## src/rtl/cc_ben_unit.sv

```systemverilog
// rtl/cc_ben_unit.sv - SLC-3 condition-code / branch-enable unit with NZP save stack
module cc_ben_unit #(
    parameter int DATA_WIDTH  = 16,
    parameter int STACK_DEPTH = 4,
    parameter int GATE_OPCODE = 1
) (
    input  logic                             clk,
    input  logic                             reset,
    input  logic [DATA_WIDTH-1:0]            bus,
    input  logic [15:0]                      ir,
    input  logic                             ld_cc,
    input  logic                             ld_ben,
    input  logic                             cc_push,
    input  logic                             cc_pop,
    input  logic                             err_clr,
    output logic [2:0]                       nzp,
    output logic                             ben,
    output logic [$clog2(STACK_DEPTH+1)-1:0] depth,
    output logic                             stack_full,
    output logic                             stack_empty,
    output logic                             stack_err
);
    localparam int DEPTH_W = $clog2(STACK_DEPTH + 1);
    localparam int IDX_W   = (STACK_DEPTH > 1) ? $clog2(STACK_DEPTH) : 1;

    logic [2:0]         stack [STACK_DEPTH];
    logic [2:0]         cls;
    logic               push_ok;
    logic               pop_ok;
    logic               err_evt;
    logic               gate_ok;
    logic               ben_next;
    logic [DEPTH_W-1:0] top;
    logic [IDX_W-1:0]   wr_idx;
    logic [IDX_W-1:0]   rd_idx;
    logic               unused_ir;

    assign stack_full  = (depth == DEPTH_W'(STACK_DEPTH));
    assign stack_empty = (depth == '0);
    assign unused_ir   = ^ir[8:0];

    always_comb begin
        cls = 3'b001;
        if (bus[DATA_WIDTH-1]) begin
            cls = 3'b100;
        end else if (bus == '0) begin
            cls = 3'b010;
        end
    end

    // A simultaneous push and pop is treated as a control error: neither takes effect.
    assign push_ok = cc_push && !cc_pop && !stack_full;
    assign pop_ok  = cc_pop && !cc_push && !stack_empty;
    assign err_evt = (cc_push && cc_pop) || (cc_push && stack_full) || (cc_pop && stack_empty);

    assign top    = depth - DEPTH_W'(1);
    assign wr_idx = depth[IDX_W-1:0];
    assign rd_idx = top[IDX_W-1:0];

    assign gate_ok  = (GATE_OPCODE == 0) || (ir[15:12] == 4'b0000);
    assign ben_next = gate_ok && |(ir[11:9] & nzp);

    always_ff @(posedge clk) begin
        if (reset) begin
            nzp       <= 3'b010;
            ben       <= 1'b0;
            depth     <= '0;
            stack_err <= 1'b0;
        end else begin
            if (pop_ok) begin
                nzp <= stack[rd_idx];
            end else if (ld_cc) begin
                nzp <= cls;
            end
            if (ld_ben) begin
                ben <= ben_next;
            end
            if (push_ok) begin
                depth <= depth + DEPTH_W'(1);
            end else if (pop_ok) begin
                depth <= top;
            end
            if (err_evt) begin
                stack_err <= 1'b1;
            end else if (err_clr) begin
                stack_err <= 1'b0;
            end
        end
    end

    // Stack storage is not reset; entries above depth are never read.
    always_ff @(posedge clk) begin
        if (!reset && push_ok) begin
            stack[wr_idx] <= nzp;
        end
    end
endmodule
```

## config.mk

```make
export PLATFORM = asap7
export DESIGN_NAME = cc_ben_unit
export DESIGN_NICKNAME = d
export VERILOG_FILES = /design/src/rtl/cc_ben_unit.sv
export SDC_FILE = /design/constraint.sdc
export NUM_CORES = 1
export LEC_CHECK = 0
export BUFFER_PORTS_ARGS = -buffer_cell BUFx4_ASAP7_75t_R
export CAP_MARGIN = 20
export CORE_UTILIZATION = 38
export CORNER = TC
export CTS_CLUSTER_DIAMETER = 30
export DETAILED_ROUTE_END_ITERATION = 16
export PLACE_DENSITY = 0.74
export SLEW_MARGIN = 20
export SYNTH_ARGS = -nofsm -noshare
export SYNTH_HDL_FRONTEND = slang
export SYNTH_SLANG_ARGS = --single-unit
export TNS_END_PERCENT = 30
```

## constraint.sdc

```tcl
# times in ps, capacitances in fF
create_clock -name clk -period 220 [get_ports clk]
set_input_delay 44 -clock clk [delete_from_list [all_inputs] [get_ports clk]]
set_output_delay 44 -clock clk [all_outputs]
set_load 1 [all_outputs]
```

==> results.sh, run 1 <==
export IMPL_run_status="complete, but fails checks"
export IMPL_failing_checks="negative setup slack"
export IMPL_async_set_reset_flop_share_out_of_synthesis_pct=0
export IMPL_synth_xor_area_share_pct=1.96
export IMPL_port_buffers=39
export IMPL_finClkSkew_ps=4.96
export IMPL_hold_viol=0
export IMPL_finalWirelength_um=370
export IMPL_yosys_area_share_simple_pct=26.9
export IMPL_crit_path_start_kind="flip-flop"
export IMPL_worst_tran_pin_value_ps=63.1
export IMPL_synth_seq_cells=20
export IMPL_ctsRootBufferMaster="BUFx2_ASAP7_75t_R"
export IMPL_overall_die_area_um2=73.3
export IMPL_cell_types_with_the_largest_area_share_after_synthesis="DFFHQNx1_ASAP7_75t_R, NAND2x1_ASAP7_75t_R, OA21x2_ASAP7_75t_R"
export IMPL_yosys_cell_types_count=24
export IMPL_global_route_wire_length_before_repair_um=608
export IMPL_postSynthCellCount=136
export IMPL_synth_common_cells="INVx1_ASAP7_75t_R, NAND2x1_ASAP7_75t_R, DFFHQNx1_ASAP7_75t_R, OA21x2_ASAP7_75t_R, OA211x2_ASAP7_75t_R"
export IMPL_static_leakage_power_uw=0.0231
export IMPL_cap_viol_max_count=0
export IMPL_antenna_cells_inserted=0
export IMPL_dominantRegCellSynth="DFFHQNx1_ASAP7_75t_R"
export IMPL_slew_limit_headroom_pct=80.3
export IMPL_ctsHtreeMaxLevel=1
export IMPL_vdd_drop_max_mv=2.77
export IMPL_coreArea_um2=42.3
export IMPL_m4_length_um=21
export IMPL_maximum_frequency_from_static_timing_analysis_mhz=4170
export IMPL_post_route_min_period_ps=240
export IMPL_worst_ep_required_time_ps=264
export IMPL_combinational_family_with_the_most_area_after_synthesis="simple AND/OR/NAND/NOR gates"
export IMPL_vias_per_cell=5.86
export IMPL_syn_nets=175
export IMPL_critPathArrivalTime_ps=284
export IMPL_share_of_the_synthesized_area_in_compound_gates_ao_oa_aoi_oai_pct=25.2
export IMPL_timing_final_max_slew_violations=0
export IMPL_rsz0062_at_grt="true"
export IMPL_num_io_pins=49
export IMPL_cts_tree="done"
export IMPL_m2_wirelength_um=132
export IMPL_number_of_buffers_created_by_cts=3
export IMPL_mappedNetlistArea_um2=16.4
export IMPL_m3_length_um=184
export IMPL_post_drt_wl_per_cell_um=1.55
export IMPL_num_nets_final=230
export IMPL_clock_path_buffers=2
export IMPL_track_usage_pct=6.34
export IMPL_syn_mean_instance_area_um2=0.120
export IMPL_postLayoutSetupSlackWorst_ps=-19.7
export IMPL_cts_sinks=20
export IMPL_synthDominantCellAreaShare_pct=35.6
export IMPL_rows=24
export IMPL_synth_top_cell_by_area="DFFHQNx1_ASAP7_75t_R"
export IMPL_worst_setup_path_type="flip-flop to flip-flop"
export IMPL_grt_start_max_net_pins=13
export IMPL_hp_class="input port to flip-flop"
export IMPL_clk_transition_reported_paths_ps=35
export IMPL_insertion_delay_ps=47
export IMPL_first_global_vias=1436
export IMPL_setup_viol_count_final=10
export IMPL_final_design_utilization_pct=55.4
export IMPL_power_density_nw_per_um2=12700
export IMPL_final_antenna_net_count=0
export IMPL_syn2layout_area_growth_pct=43.2
export IMPL_place_detailed_hpwl_um=308
export IMPL_number_of_iterations_in_the_first_detailed_routing_pass=2
export IMPL_num_vias=1395
export IMPL_endpoint_class_of_the_critical_path="flip-flop"
export IMPL_gr_total_overflow=0
export IMPL_die_width_um=8.56
export IMPL_cp_max_fo=12
export IMPL_drt_initial_drc_count=46
export IMPL_drive_gt1_share_pct=52.1
export IMPL_drc=0
export IMPL_fp_dieH_um=8.56
export IMPL_synth_warnings=1
export IMPL_gp_routability_congestion=0.501
export IMPL_ys_seq_area_share_pct=35.6
export IMPL_finalCritPeriodShare_pct=109
export IMPL_r2r_cells=6
export IMPL_floorplan_initialDensity_pct=38.7
export IMPL_min_path_cells=2
export IMPL_post_synthesis_share_of_cell_area_spent_on_full_adders_half_adders_and_majority_gates_pct=0
export IMPL_preCtsSetupSlack_ps=-6.85
## worst paths after layout
kind,startpoint,endpoint,slack (ps)
worst max-delay path,depth[1],nzp[0],-20
worst min-delay path,ld_ben,ben,34
worst max register to register,depth[1],nzp[0],-20
worst min register to register,stack[3][1],stack[3][1],66
## worst max-delay path: stages (launching register included)
cell and delay [ps]:
DFFHQNx2_ASAP7_75t_R 78, BUFx3_ASAP7_75t_R 26, BUFx6f_ASAP7_75t_R 21, NAND2x1_ASAP7_75t_R 9
OA211x2_ASAP7_75t_R 35, OR3x1_ASAP7_75t_R 29, OA211x2_ASAP7_75t_R 36
## metal layers
metal / track usage, % / vias up / share of wire, %
M5: 3.97 / 0 / 8.4
M7: 0 / - / 0
M4: 1.70 / 31 / 5.7
M3: 12.4 / 72 / 50
M6: 0 / 0 / 0
M1: - / 580 / -
M2: 12.8 / 712 / 36
## layout make-up
cell class                      count  area, um2
Clock buffer                        4      0.335
Tap cell                           48       1.40
Multi-Input combinational cell     86       8.85
Fill cell                         212       18.9
Sequential cell                    20       5.85
Inverter                           23       1.06
Timing Repair Buffer               57       5.95
## stage by stage
step | instances | cell area (um2) | setup TNS [ps] | hold slack (ps) | power [uW]
final | 238 | 23.4 | -94.9 | 33.9 | 297
after global routing | 238 | 23.4 | -152 | 30.9 | 305
after detailed placement | 229 | 22.3 | -10.9 | 67.3 | 242
after floorplan | 136 | 16.4 | -3.67 | 61.0 | 211
after CTS | 235 | 23.0 | -86.6 | 32.8 | 297
after global placement | 229 | 22.3 | -4.40 | 67.9 | 240
## flip-flops by register name, summed over array words and instances (netlist names)
register   cells
depth          3
ben            1
stack_err      1
stack         12
nzp            3
## cells in the final DEF, fill, tap and decap left out
cell	n
BUFx6f_ASAP7_75t_R	7
NAND2x1_ASAP7_75t_R	22
XOR2x2_ASAP7_75t_R	1
AOI211x1_ASAP7_75t_R	1
AND5x1_ASAP7_75t_R	2
DFFHQNx1_ASAP7_75t_R	19
OA211x2_ASAP7_75t_R	11
BUFx4_ASAP7_75t_R	34
XNOR2x2_ASAP7_75t_R	1
OAI21x1_ASAP7_75t_R	2
NOR2x1_ASAP7_75t_R	2
OA21x2_ASAP7_75t_R	18
BUFx3_ASAP7_75t_R	14
OR3x2_ASAP7_75t_R	1
OR5x1_ASAP7_75t_R	5
BUFx2_ASAP7_75t_R	3
AOI21x1_ASAP7_75t_R	1
AO21x1_ASAP7_75t_R	2
AND3x1_ASAP7_75t_R	4
DFFHQNx2_ASAP7_75t_R	1
AO22x1_ASAP7_75t_R	1
INVx1_ASAP7_75t_R	19
OR3x1_ASAP7_75t_R	6
BUFx4f_ASAP7_75t_R	3
INVx2_ASAP7_75t_R	4
OR4x1_ASAP7_75t_R	5
OA222x2_ASAP7_75t_R	1
## cell families after synthesis
logic type	Yosys count
AO/OA/AOI/OAI	37
XOR/XNOR	2
buffers and inverters	30
flip-flops	20
AND/OR/NAND/NOR	47
## power breakdown
part           internal (uW)  switching [uW]
clock                   22.4            32.5
combinational           59.3            34.8
sequential               136            11.4
## what timing repair did
| item | in CTS | in global routing |
|---|---|---|
| gates cloned | 0 | 0 |
| setup endpoints to repair | 8 | 10 |
| setup buffers | 3 | 3 |
| hold buffers | 0 | 0 |
| resized for setup | 10 | 5 |
| pin swaps | 5 | 2 |
(Power assumes the default switching activity.)
==> run 2: changes to the inputs <==
Settings changed: PLACE_DENSITY 0.74 to 0.72.
Clock period 220 ps to 280 ps, I/O delays scaled along.
==> run 2 against run 1 <==
The run now ends clean. Setup slack better by 31 ps. Global-route usage decreased by 0.44 points. Combinational power decreased by 31%. Die area stayed put. Via count is 1.9% lower. Power decreased by 24%. Register-to-register slack improved by 64 ps. Worst hold slack better by 11 ps. Sequential power fell by 21%. Clock power down 21%. Flip-flop and latch count did not move. Largest cell class unchanged.
==> results.sh, run 2 (synthesis results as in run 1) <==
export IMPL_total_power_uw=225
export IMPL_crit_reg2reg_capture="nzp[0]"
export IMPL_clock_path_buffers=2
export IMPL_cts_sinks=20
export IMPL_reg_top3="stack x12, depth x3, nzp x3"
export IMPL_ctsRootBufferMaster="BUFx2_ASAP7_75t_R"
export IMPL_m3_length_um=160
export IMPL_hold_viol=0
export IMPL_worst_tran_pin_value_ps=65.9
export IMPL_clk_transition_reported_paths_ps=34
export IMPL_fillers=225
export IMPL_post_route_min_period_ps=268
export IMPL_cap_viol_max_count=0
export IMPL_setup_viol_count_final=0
export IMPL_port_buffers=39
export IMPL_floorplan_initialDensity_pct=38.7
export IMPL_antenna_cells_inserted=0
export IMPL_critical_path_max_stage_delay_ps=88
export IMPL_first_global_vias=1291
export IMPL_worst_path_dominant_cell_family="flip-flops"
export IMPL_maximum_frequency_from_static_timing_analysis_mhz=3730
export IMPL_drt_initial_drc_count=60
export IMPL_gr_total_overflow=0
export IMPL_crit_path_buf_inv_count=1
export IMPL_run_status="finished clean"
export IMPL_m3_usage_pct=10.8
export IMPL_place_detailed_hpwl_um=279
export IMPL_number_of_buffers_created_by_cts=3
export IMPL_timing_rr_start="depth[1]"
export IMPL_vias_per_cell=6.19
export IMPL_fin_setup_tns_ps=0
export IMPL_global_route_wire_length_before_repair_um=560
export IMPL_worst_setup_path_type="flip-flop to output port"
export IMPL_fp_dieH_um=8.56
export IMPL_m2_wirelength_um=127
export IMPL_timing_final_max_slew_violations=0
export IMPL_final_antenna_net_count=0
export IMPL_rows=24
export IMPL_rsz0062_at_grt="false"
export IMPL_slew_limit_headroom_pct=79.4
export IMPL_critPathCapture="stack_full"
export IMPL_vdd_drop_max_mv=2.47
export IMPL_track_usage_pct=5.90
export IMPL_drc=0
export IMPL_cts_tree="done"
export IMPL_critical_path_cell_count=3
export IMPL_coreArea_um2=42.3
export IMPL_static_leakage_power_uw=0.0191
export IMPL_num_vias=1369
export IMPL_worst_ep_required_time_ps=224
export IMPL_cts_hold_buffers=0
export IMPL_most_frequent_standard_cell_in_the_layout_excluding_fill_and_tap_cells="BUFx4_ASAP7_75t_R"
export IMPL_finalCritPeriodShare_pct=95.8
export IMPL_grt_start_max_net_pins=13
export IMPL_overall_die_area_um2=73.3
export IMPL_layout_common_cells="BUFx4_ASAP7_75t_R, INVx1_ASAP7_75t_R, NAND2x1_ASAP7_75t_R"
export IMPL_endpoint_class_of_the_critical_path="output port"
export IMPL_finalWirelength_um=345
export IMPL_largest_register_ffs=12
export IMPL_critPathArrivalTime_ps=212
export IMPL_timing_reg2reg_setup_slack_ps=44
export IMPL_finClkSkew_ps=3.96
export IMPL_ordered_cell_list_for_the_critical_path="NAND2x1, NOR2x1, BUFx4"
export IMPL_power_density_nw_per_um2=10400
export IMPL_insertion_delay_ps=47
export IMPL_grt_util_m4_pct=2.52
export IMPL_critPathSlowestCell="DFFHQNx2_ASAP7_75t_R"
export IMPL_r2r_cells=5
export IMPL_ctsHtreeMaxLevel=1
export IMPL_crit_path_start_kind="flip-flop"
export IMPL_top_usage_layer="M2"
export IMPL_hp_class="input port to flip-flop"
export IMPL_num_nets_final=213
export IMPL_cp_max_fo=12
export IMPL_post_cts_setup_buffer_count=0
export IMPL_syn2layout_area_growth_pct=31.4
export IMPL_gp_routability_congestion=0.505
export IMPL_regMostFlops="stack"
export IMPL_number_of_iterations_in_the_first_detailed_routing_pass=3
export IMPL_worst_setup_path_startpoint="depth[0]"
export IMPL_num_io_pins=49
export IMPL_drive_gt1_share_pct=45.7
export IMPL_post_drt_wl_per_cell_um=1.56
export IMPL_die_width_um=8.56
export IMPL_m4_length_um=26
export IMPL_m2_usage_pct=11.9
## run 2: cell count changes in the layout (fill, tap and decap cells not counted)
| cell | change |
|---|---|
| BUFx6f_ASAP7_75t_R | -7 |
| BUFx4_ASAP7_75t_R | +5 |
| INVx2_ASAP7_75t_R | -3 |
| BUFx4f_ASAP7_75t_R | -2 |
| BUFx3_ASAP7_75t_R | -13 |
| INVx1_ASAP7_75t_R | +3 |
## run 2: worst min path at each step
| stage | from | to | slack, ps | cells after the start |
|---|---|---|---|---|
| 2_1_floorplan | stack[1][1] | stack[1][1] | 66 | 2 |
| 3_3_place_gp | stack[3][2] | stack[3][2] | 68 | 2 |
| 3_5_place_dp | stack[3][2] | stack[3][2] | 68 | 2 |
| 4_1_cts | ld_ben | ben | 44 | 2 |
| 5_1_grt | ld_ben | ben | 40 | 2 |
| 6_report | ld_ben | ben | 45 | 2 |
## run 2: where the power goes
group	total, uW	switching, uW	internal (uW)
Sequential	117	9.42	107
Combinational	64.7	24.6	40.1
Clock	43.3	25.7	17.6
## run 2: repair_timing
item | in CTS | in global routing
endpoints found under the hold margin | 0 | 0
endpoints found under the setup margin | 0 | 2
resized for setup | 0 | 1
## run 2: cell type report
| class | instances | area (um2) | area share [%] |
|---|---|---|---|
| Clock buffer | 4 | 0.335 | 1.56 |
| Multi-Input combinational cell | 86 | 8.85 | 41.1 |
| Timing Repair Buffer | 40 | 4.07 | 18.9 |
| Sequential cell | 20 | 5.85 | 27.2 |
| Tap cell | 48 | 1.40 | 6.50 |
| Inverter | 23 | 1.02 | 4.74 |
## run 2: metrics by stage
step	hold WS [ps]	worst slack (ps)	util (%)	area [um2]	std cells
after global placement	68.1	39.9	50.0	21.2	217
after CTS	44.0	2.78	50.8	21.5	221
after floorplan	66.1	54.2	-	16.4	136
after global routing	40.5	1.25	50.8	21.5	221
final	44.7	11.7	50.8	21.5	221
after detailed placement	68.2	37.7	50.0	21.2	217
## run 2: layer usage
layer / vias to the layer above / share of wire [%]
M5: 0 / 9.0
M3: 96 / 46
M4: 31 / 7.5
M2: 696 / 37
M7: - / 0
M6: 0 / 0
M1: 546 / -
==> run 3: changes to the inputs <==
Clock period 280 ps to 300 ps, I/O delays scaled along.
==> run 3 against run 2 <==
Global-route usage shrank 0.12 points. Via count shrank 2.7%. Worst hold slack gained 5.5 ps. Count of clock-buffer cells in the layout unchanged. Critical path depth stayed put. Non-clock buffer count stayed put. Final cell count stayed put. Die area stayed put. Combinational power shrank 6.6%. Register-to-register slack better by 14 ps. Sequential power fell by 7%. Sequential share of layout area barely moved. Critical endpoint unchanged.
==> results.sh, run 3 (synthesis results as in run 1) <==
export IMPL_cts_hold_buffers=0
export IMPL_power_density_nw_per_um2=9750
export IMPL_grt_util_m4_pct=1.97
export IMPL_track_usage_pct=5.78
export IMPL_cts_sinks=20
export IMPL_grt_start_max_net_pins=15
export IMPL_cap_viol_max_count=0
export IMPL_slew_limit_headroom_pct=71.9
export IMPL_antenna_cells_inserted=0
export IMPL_coreArea_um2=42.3
export IMPL_floorplan_initialDensity_pct=38.7
export IMPL_vias_per_cell=6.03
export IMPL_post_drt_wl_per_cell_um=1.55
export IMPL_fp_dieH_um=8.56
export IMPL_critPathSlowestCell="DFFHQNx1_ASAP7_75t_R"
export IMPL_static_leakage_power_uw=0.0190
export IMPL_timing_reg2reg_setup_slack_ps=58
export IMPL_rsz0062_at_grt="false"
export IMPL_largest_register_ffs=12
export IMPL_fillers=244
export IMPL_layout_common_cells="BUFx4_ASAP7_75t_R, INVx1_ASAP7_75t_R, NAND2x1_ASAP7_75t_R"
export IMPL_finClkSkew_ps=5.04
export IMPL_preCtsSetupSlack_ps=56.3
export IMPL_vdd_drop_max_mv=1.95
export IMPL_hold_viol=0
export IMPL_top_usage_layer="M2"
export IMPL_most_frequent_standard_cell_in_the_layout_excluding_fill_and_tap_cells="BUFx4_ASAP7_75t_R"
export IMPL_worst_path_dominant_cell_family="flip-flops"
export IMPL_drt_initial_drc_count=30
export IMPL_timing_hold_worst_endpoint="ben"
export IMPL_ctsRootBufferMaster="BUFx2_ASAP7_75t_R"
export IMPL_ctsHtreeMaxLevel=1
export IMPL_port_buffers=39
export IMPL_r2r_cells=4
export IMPL_cts_tree="done"
export IMPL_finalCritPeriodShare_pct=94.2
export IMPL_clk_transition_reported_paths_ps=33
export IMPL_timing_rr_start="depth[0]"
export IMPL_syn2layout_area_growth_pct=31.3
export IMPL_post_route_min_period_ps=283
export IMPL_hp_class="input port to flip-flop"
export IMPL_num_io_pins=49
export IMPL_drc=0
export IMPL_gr_total_overflow=0
export IMPL_rows=24
export IMPL_regMostFlops="stack"
export IMPL_clock_path_buffers=2
export IMPL_final_design_utilization_pct=50.8
export IMPL_m3_usage_pct=11.1
export IMPL_crit_path_buf_inv_count=1
export IMPL_finalWirelength_um=342
export IMPL_critPathArrivalTime_ps=223
export IMPL_number_of_iterations_in_the_first_detailed_routing_pass=3
export IMPL_overall_die_area_um2=73.3
export IMPL_first_global_vias=1280
export IMPL_drive_gt1_share_pct=45.1
export IMPL_global_route_wire_length_before_repair_um=549
export IMPL_crit_reg2reg_capture="stack[0][2]"
export IMPL_worst_tran_pin_value_ps=90.0
export IMPL_endpoint_class_of_the_critical_path="output port"
export IMPL_die_width_um=8.56
export IMPL_num_vias=1332
export IMPL_placement_cell_area_um2=21.2
export IMPL_holdCritStartpoint="ld_ben"
export IMPL_maximum_frequency_from_static_timing_analysis_mhz=3540
export IMPL_postLayoutSetupSlackWorst_ps=17.5
export IMPL_cp_max_fo=12
export IMPL_final_antenna_net_count=0
export IMPL_worst_setup_path_startpoint="depth[0]"
export IMPL_m2_usage_pct=11.4
export IMPL_insertion_delay_ps=47
export IMPL_post_cts_setup_buffer_count=0
export IMPL_ordered_cell_list_for_the_critical_path="NAND2x1, NOR2x1, BUFx4"
export IMPL_setup_viol_count_final=0
export IMPL_worst_setup_path_type="flip-flop to output port"
export IMPL_place_detailed_hpwl_um=280
export IMPL_critical_path_max_stage_delay_ps=90
export IMPL_min_path_cells=2
export IMPL_cells_resized_by_post_cts_repair=0
export IMPL_reg_top3="stack x12, depth x3, nzp x3"
export IMPL_gp_routability_congestion=0.504
export IMPL_worst_ep_required_time_ps=240
export IMPL_run_status="finished clean"
export IMPL_timing_final_max_slew_violations=0
export IMPL_number_of_buffers_created_by_cts=3
export IMPL_fin_setup_tns_ps=0
export IMPL_num_nets_final=213
export IMPL_fin_hold_ws_ps=50.2
export IMPL_crit_path_start_kind="flip-flop"
export IMPL_postLayoutCellArea_um2=21.5
-- run 3: worst max-delay path by stage --
stage,to,cells past startpoint,slack (ps)
floorplan,nzp[1],6,74
global placement,nzp[0],5,59
detailed placement,nzp[0],5,56
CTS,stack_full,3,17
global route,stack_full,3,4
finish,stack_full,3,17
-- run 3: through the flow --
stage / total power (uW) / cells
6_report: 210 / 221
5_1_grt: 217 / 221
4_1_cts: 211 / 221
3_5_place_dp: 173 / 217
3_3_place_gp: 172 / 217
2_1_floorplan: 155 / 136
-- run 3: report_power, final --
group,switching (uW),internal (uW),total (uW)
Clock,24.2,16.4,40.7
Sequential,8.72,99.9,109
Combinational,23.0,37.4,60.4
Total,55.9,154,210
-- run 3: layout make-up --
| type | count | area [um2] | area share, % |
|---|---|---|---|
| Tap cell | 48 | 1.40 | 6.51 |
| Multi-Input combinational cell | 86 | 8.85 | 41.2 |
| Inverter | 23 | 1.02 | 4.75 |
| Timing Repair Buffer | 40 | 4.07 | 18.9 |
| Clock buffer | 4 | 0.335 | 1.56 |
| Sequential cell | 20 | 5.83 | 27.1 |
-- run 3: per-layer routing --
metal / vias to the layer above / wire, um
M7: - / 0
M6: 0 / 0
M5: 0 / 31
M4: 30 / 27
M3: 97 / 161
M2: 659 / 121
M1: 546 / -
